### config.mk
export PLATFORM = ihp-sg13g2
export DESIGN_NAME = regfile_mp
export DESIGN_NICKNAME = d
export VERILOG_FILES = /design/src/rtl/regfile_mp_pkg.sv /design/src/rtl/regfile_sb.sv /design/src/rtl/regfile_mp.sv
export SDC_FILE = /design/constraint.sdc
export NUM_CORES = 2
export LEC_CHECK = 0
export BUFFER_PORTS_ARGS = -buffer_cell sg13g2_buf_2
export CORE_MARGIN = 18
export CORE_UTILIZATION = 45
export DETAILED_ROUTE_END_ITERATION = 16
export PLACE_DENSITY = 0.71
export SYNTH_ARGS = -nofsm -noshare
export SYNTH_HDL_FRONTEND = slang
export SYNTH_HIERARCHICAL = 1
export SYNTH_SLANG_ARGS = --single-unit
### constraint.sdc
create_clock -name Clock -period 24.6 [get_ports Clock]
set_input_delay 1.23 -clock Clock [delete_from_list [all_inputs] [get_ports Clock]]
set_output_delay 1.23 -clock Clock [all_outputs]
set_load 0.01 [all_outputs]
### src/rtl/regfile_mp_pkg.sv
// Shared defaults for the multi-port register file and its busy scoreboard.
package regfile_mp_pkg;

  localparam int DATA_W_DEF = 32;
  localparam int ADDR_W_DEF = 5;
  localparam int NRD_DEF    = 2;
  localparam int ZERO_REG   = 0;

endpackage

### src/rtl/regfile_sb.sv
// Busy scoreboard: one pending-producer bit per register plus a registered population count.
module regfile_sb
  import regfile_mp_pkg::*;
#(
  parameter int ADDR_W = ADDR_W_DEF
) (
  input  logic                  Clock,
  input  logic                  Reset,
  input  logic [1:0]            We,
  input  logic [2*ADDR_W-1:0]   Wn,
  input  logic                  Alloc,
  input  logic [ADDR_W-1:0]     AllocN,
  output logic [2**ADDR_W-1:0]  busy,
  output logic [ADDR_W:0]       BusyCnt
);

  localparam int                DEPTH = 2**ADDR_W;
  localparam int                CNT_W = ADDR_W + 1;
  localparam logic [ADDR_W-1:0] ZR    = ADDR_W'(ZERO_REG);

  logic [ADDR_W-1:0] wn0, wn1;
  logic              clr0, clr1, set, inc, dec0, dec1;
  logic [DEPTH-1:0]  busy_nxt;

  assign wn0  = Wn[0 +: ADDR_W];
  assign wn1  = Wn[ADDR_W +: ADDR_W];
  assign clr0 = We[0] && (wn0 != ZR);
  assign clr1 = We[1] && (wn1 != ZR);
  assign set  = Alloc && (AllocN != ZR);

  // Count changes only for bits that actually flip; a re-alloc in the same
  // cycle as a write keeps the register busy, and a shared target clears once.
  assign inc  = set && !busy[AllocN];
  assign dec0 = clr0 && busy[wn0] && !(set && (AllocN == wn0));
  assign dec1 = clr1 && busy[wn1] && !(set && (AllocN == wn1)) && !(clr0 && (wn0 == wn1));

  always_comb begin
    busy_nxt = busy;
    if (clr0) busy_nxt[wn0] = 1'b0;
    if (clr1) busy_nxt[wn1] = 1'b0;
    if (set)  busy_nxt[AllocN] = 1'b1;
  end

  always_ff @(posedge Clock or posedge Reset) begin
    if (Reset) begin
      busy    <= '0;
      BusyCnt <= '0;
    end else begin
      busy    <= busy_nxt;
      BusyCnt <= BusyCnt + CNT_W'(inc) - CNT_W'(dec0) - CNT_W'(dec1);
    end
  end

endmodule

### src/rtl/regfile_mp.sv
// Two-write, NRD-read register file with write-through bypass and busy scoreboard.
module regfile_mp
  import regfile_mp_pkg::*;
#(
  parameter int DATA_W = DATA_W_DEF,
  parameter int ADDR_W = ADDR_W_DEF,
  parameter int NRD    = NRD_DEF
) (
  input  logic                     Clock,
  input  logic                     Reset,
  input  logic [NRD*ADDR_W-1:0]    Rn,
  output logic [NRD*DATA_W-1:0]    Out,
  output logic [NRD-1:0]           RdBusy,
  input  logic [1:0]               We,
  input  logic [2*ADDR_W-1:0]      Wn,
  input  logic [2*DATA_W-1:0]      Wd,
  input  logic                     Alloc,
  input  logic [ADDR_W-1:0]        AllocN,
  output logic [ADDR_W:0]          BusyCnt
);

  localparam int                DEPTH = 2**ADDR_W;
  localparam logic [ADDR_W-1:0] ZR    = ADDR_W'(ZERO_REG);

  logic [DATA_W-1:0] mem [DEPTH];
  logic [DEPTH-1:0]  busy;
  logic [ADDR_W-1:0] wn0, wn1;
  logic [DATA_W-1:0] wd0, wd1;
  logic              wr0, wr1;

  assign wn0 = Wn[0 +: ADDR_W];
  assign wn1 = Wn[ADDR_W +: ADDR_W];
  assign wd0 = Wd[0 +: DATA_W];
  assign wd1 = Wd[DATA_W +: DATA_W];
  assign wr0 = We[0] && (wn0 != ZR);
  assign wr1 = We[1] && (wn1 != ZR);

  // Port 1 is written last so it wins a same-address collision.
  always_ff @(posedge Clock or posedge Reset) begin
    if (Reset) begin
      for (int i = 0; i < DEPTH; i++) mem[i] <= '0;
    end else begin
      if (wr0) mem[wn0] <= wd0;
      if (wr1) mem[wn1] <= wd1;
    end
  end

  for (genvar k = 0; k < NRD; k++) begin : g_rd
    logic [ADDR_W-1:0] ra;
    logic              hit0, hit1;

    assign ra   = Rn[k*ADDR_W +: ADDR_W];
    assign hit0 = wr0 && (wn0 == ra);
    assign hit1 = wr1 && (wn1 == ra);

    // Bypass is not gated by Reset so in-flight write data stays visible.
    assign Out[k*DATA_W +: DATA_W] = hit1 ? wd1 : (hit0 ? wd0 : mem[ra]);
    assign RdBusy[k]               = busy[ra] && !(hit0 || hit1);
  end

  regfile_sb #(
    .ADDR_W (ADDR_W)
  ) u_sb (
    .Clock   (Clock),
    .Reset   (Reset),
    .We      (We),
    .Wn      (Wn),
    .Alloc   (Alloc),
    .AllocN  (AllocN),
    .busy    (busy),
    .BusyCnt (BusyCnt)
  );

endmodule

### Word level (Yosys, flattened, before mapping)

Index checks and enable logic that the tools add are counted.

* bits in latches: 0
* memory bits (read-only): 0
* register bits after elaboration: 1062
* memories: 0
* bits in writable memories: 0
* input bits: 94

* order comparisons: 14
* shift-type cells: 0
* add/subtract/negate cells: 3
* reduce and logical (&&, ||, !) cells: 34
* divide/modulo/power cells: 0
* bitwise gates (word level): 9
* multiplexer cells: 37
* equality and inequality tests: 7
* multipliers: 0

Operator list (count)
* $bwmux 1024: 2
* $mux 1024: 2
* $mux 32: 13
* $bmux 32 s5: 2
* $demux 32 s5: 2
* $and 32x32->32: 2
* $not 32->32: 2
* $eq 5x5->1: 7
* $or 32x32->32: 1
* $lt 5x6->1 const B: 5
* $bmux 1 s5: 5
* $ge 6x6->1 const B: 4
* $not 5->6: 4
* $logic_and 1x1->1: 23
* $demux 1 s5: 3
* $ge 5x1->1 const B: 3
* $reduce_bool 5->1: 3
* $lt 6x1->1 const B: 2
* $sub 6x1->6: 2
* $mux 1: 8
* $add 6x1->6: 1
* $logic_not 1->1: 6
* $logic_or 1x1->1: 2

### Depth between registers and ports, before layout

* depth in word-level cells: 11
* depth in mapped cells: 11
* gate-level depth less buffers: 9

### Modules after synthesis

Netlist, hierarchy kept.

By module, submodules not included
* regfile_mp: sequential area each 48596.9 um^2, area an instance 123999.5 um^2, cells each 7328, times used 1
* regfile_sb: sequential area each 1812.6 um^2, area an instance 5855.8 um^2, cells each 391, times used 1

### Worst setup path before layout

OpenSTA, ideal clock, no wires.

* path type: input-to-output
* from: in Wn[8]
* to: out Out[34]
* path slack: 21.050 ns
* stages: 11
* arrival time: 2.320 ns
* required time: 23.370 ns
* path through: buf_8 -> or3_1 -> buf_4 -> o21ai_1 -> nor4_2 -> buf_8 -> nor2_1 -> buf_8 -> buf_16 -> nand3_1 -> o21ai_1

* cells in the longest elaborated chain, start to end: 4
* elaborated cells on any way between the ends: 5
* those cells by class: eq/ne: 1; mux: 1; reduce/logical: 3

Ends and longest elaborated chain
* start: declaration: line regfile_mp.sv:15 `input logic [2*ADDR_W-1:0] Wn,`
* $reduce_bool 5->1: line regfile_mp.sv:36 `assign wr1 = We[1] && (wn1 != ZR);`
* $logic_and 1x1->1: line regfile_mp.sv:36
* $logic_and 1x1->1 *: line regfile_mp.sv:54 `assign hit1 = wr1 && (wn1 == ra);`
* $mux 32 *: line regfile_mp.sv:57 `assign Out[k*DATA_W +: DATA_W] = hit1 ? wd1 : (hit0 ? wd0 : mem[ra]);`
* end: declaration: line regfile_mp.sv:12 `output logic [NRD*DATA_W-1:0] Out,`

Mark *: on every way between the ends. The rest lies on a longest branch, timed or not.

### Worst setup path in the final report

* from: in Rn[0]
* to: out Out[11]

* cells in the longest elaborated chain, start to end: 6
* elaborated cells on any way between the ends: 10
* those cells by class: eq/ne: 2; mux: 5; bitwise: 1; reduce/logical: 2

Ends and longest elaborated chain
* start: declaration: line regfile_mp.sv:11 `input logic [NRD*ADDR_W-1:0] Rn,`
* $not 5->6 (implied by the code): line regfile_mp.sv:57
* $bmux 32 s5: line regfile_mp.sv:57
* $mux 32 (implied by the code) (2 in a row): line regfile_mp.sv:57
* $mux 32: line regfile_mp.sv:57
* $mux 32 *: line regfile_mp.sv:57

Mark *: on every way between the ends. The rest lies on a longest branch, timed or not. The select of a mux whose other input is x is not followed.

==> reports/results.txt <==
Outcome: complete, but fails checks
Failing checks: fanout limit
Reg2Reg Launch Point: u_sb/busy[3]$_DFF_PP0_
Worst Hold Endpoint: u_sb/BusyCnt[5]$_DFF_PP0_
Layout fillers: 16.2k
Post-Layout Inst Area: 137,000 µm²
Synth Flop Type: dfrbpq_1
CP required: 23.37 ns
Mapped Area: 130,000 µm²
Worst slew pin tran: 1.21 ns
Max-slew violations: 0
Post-Route WL: 394,000 µm
Num CTS Buffers: 178
Worst IR Drop VDD: 1020 µV
Worst hold start: u_sb/BusyCnt[5]$_DFF_PP0_
Final hold vios: 0
Clock Latency Late Sink: 0.43 ns
FMAX: 163 MHz
Mapped Cells: 7,719
Delay-heaviest family, CP: buffers and inverters
Max-fanout violation count: 1
Top-area cell type share of the netlist area: 38.8%
CTS tree: done
Initial antenna violation count: 7
Dpl hpwl: 303,000 µm
Mean Syn Cell Area: 16.8 µm²
Sequential-to-total area share from yosys stat: 38.8%
DR iter-0 viols: 7,412
Detailed Routing Iterations Pass 1: 5
R2R Setup Slk: 22.75 ns
Crit. End Element: output port
Critical Path Max Stage Delay: 0.35 ns
Reg-to-Reg End: u_sb/BusyCnt[2]$_DFF_PP0_
Hold WC Path Type: reg2reg
Worst slew margin: 51.8%
Drt via density: 8.07
Vias: 67.8k
Hold slack: 0.277 ns
Std cell rows: 141
RSZ-0062 raised after global routing: false
Area leader, netlist: dfrbpq_1
GR Overflow Total: 0
Clock root buffer: buf_16
Post-CTS setup buffers: 0
Final worst slack: 18.47 ns
Crit path max fanout: 8
CTS Sinks: 1,029
CP Cell Sequence: buf_2 -> buf_1 -> buf_1 -> buf_1 -> buf_1 -> buf_1 -> buf_1 -> buf_1 -> buf_1 -> buf_1 -> mux4_1 -> nand2b_1 -> o21ai_1 -> a22oi_1 -> nand2_1 -> o21ai_1 -> buf_2
Grt Metal4 use: 2.14%
Hold path depth: 1
Crit path arrival time: 4.90 ns
Reg2Reg Depth: 9
Residual DRC count: 0
Slowest CP cell: buf_1
I/O Pins: 166
Layout Nets: 8,494
Initial Utilization: 45.4%
Total Routing Usage GR: 14.8%
# setup viols final: 0
Pre-CTS WS: 18.50 ns
Mean routed wirelength per cell: 46.9 µm
Std-Cell Core Area: 286,000 µm²
Post-route ant nets: 0
Power Dens Cells: 41.9 nW/µm²
Worst setup SP type: input pin
Hold-fix buffer count after cts: 0
P&R area growth vs syn: 5.78%
Die X: 573 µm
Resized Gates After CTS: 0
Syn Nets: 7,813
Largest net degree at the start of global routing: 17
Metal2 Track Usage GR: 34.3%
H-tree Lvls: 5
Placed instance area: 129,000 µm²
Die footprint: 329,000 µm²
Max clock buf depth: 4
Port-buffer cells: 165
Clock skew: 0.00540 ns
Synth warnings: 4
Placer Congestion: 0.570
CP most frequent cell: buf_1
Setup TNS: 0 ns
Die Y: 573 µm
Seq cells post-synth: 1,029
Largest cells by area after synthesis: dfrbpq_1 39%, mux4_1 14%, a21oi_1 7.8%
Pleak: 10,100 nW
Crit path buffers/inverters: 11
Wire length of the first global-routing pass: 549,000 µm
Tcrit/Tclk final: 24.9%
Synth unique cells: 41
# Taps: 0
Clock-pin slew on the worst setup and hold paths: 0.02 ns
GRT busiest layer: Metal2
Critical path type: in2out
Layout cell share with drive strength beyond 1: 4.39%
Grt Metal3 use: 23.8%
Post-layout minimum cycle time: 6.13 ns
Vias in the first global route: 62.1k
Max-cap check violation count: 0
[flip-flops by register name, indices dropped and copies added, names as in the netlist]
name,flops
mem,992
u_sb/busy,31
u_sb/BusyCnt,6
[kinds of logic (layout without fill, tap and decap cells)]
family | Yosys count | count (layout) | synth area share [%]
buffers and inverters | 1041 | 1722 | 9.29
and+or+nand+nor | 2503 | 2503 | 16.0
other | 1 | 2 | 0.00559
DFF | 1029 | 1029 | 38.8
AOI/OAI and AO/OA | 2250 | 2250 | 16.2
xor gates and xnor gates | 41 | 41 | 0.458
muxes | 854 | 854 | 19.2
[layout by cell type (no fill, tap or decap), types with 132 or more instances in the layout]
master	Yosys	final
a21oi_1	1113	1113
a22oi_1	132	132
buf_1	246	1340
buf_16	31	179
buf_2	448	165
dfrbpq_1	1029	1029
mux2_1	375	375
mux4_1	475	475
nand2_1	851	851
nor2_1	392	392
nor2b_1	865	865
o21ai_1	923	923
[synth_stat cells (all sizes together), types with 13 or more instances]
master	instances
nor2	396
buf	1004
a221oi	76
nand2	852
nor3	53
a22oi	132
xor2	18
mux4	475
o21ai	923
mux2	379
or2	25
and2	51
nand2b	103
nor4	13
dfrbpq	1029
and3	14
a21oi	1113
nand3	107
nor2b	867
inv	37
xnor2	23
[metal layers]
layer   share of wire, %  routed length, µm  up-vias
Metal1                 -                  -    29853
Metal2                43             169000    32766
Metal3                44             175000     4923
Metal4                12              47100      264
Metal5              0.83               3270        -
[worst max path at each step]
stage	start	end	slack [ns]	cells past startpoint
floorplan	Reset	mem[0]$_DFF_PP0_	6.55	1
global route	Rn[0]	Out[11]	18.33	17
CTS	Rn[0]	Out[11]	18.48	17
detailed placement	Rn[0]	Out[11]	18.50	17
finish	Rn[0]	Out[11]	18.47	17
global placement	Rn[0]	Out[11]	18.56	17
[final cells by class]
class / instances / area (µm²) / area share (%)
clock buffer: 180 / 8140 / 5.93
antenna: 1 / 5.44 / 0.00396
inverter: 37 / 203 / 0.148
timing repair buffer: 1505 / 11200 / 8.17
tie: 1 / 7.26 / 0.00528
multi-input combinational: 5648 / 67400 / 49.1
sequential: 1029 / 50400 / 36.7
[power by group]
part	internal, mW	switching (mW)
sequential	2.80	0.240
combinational	0.582	0.488
clock	1.06	0.565
total	4.45	1.29
[through the flow]
stage                     util (%)  cells  total power, mW
final                         48.0   8401             5.75
after global routing          48.0   8401             5.89
after CTS                     48.0   8400             5.69
after detailed placement      45.2   8220             4.08
after global placement        45.2   8220             4.04
after floorplan                  -   7719             3.94
No activity file was read; power rests on OpenSTA's default activity.
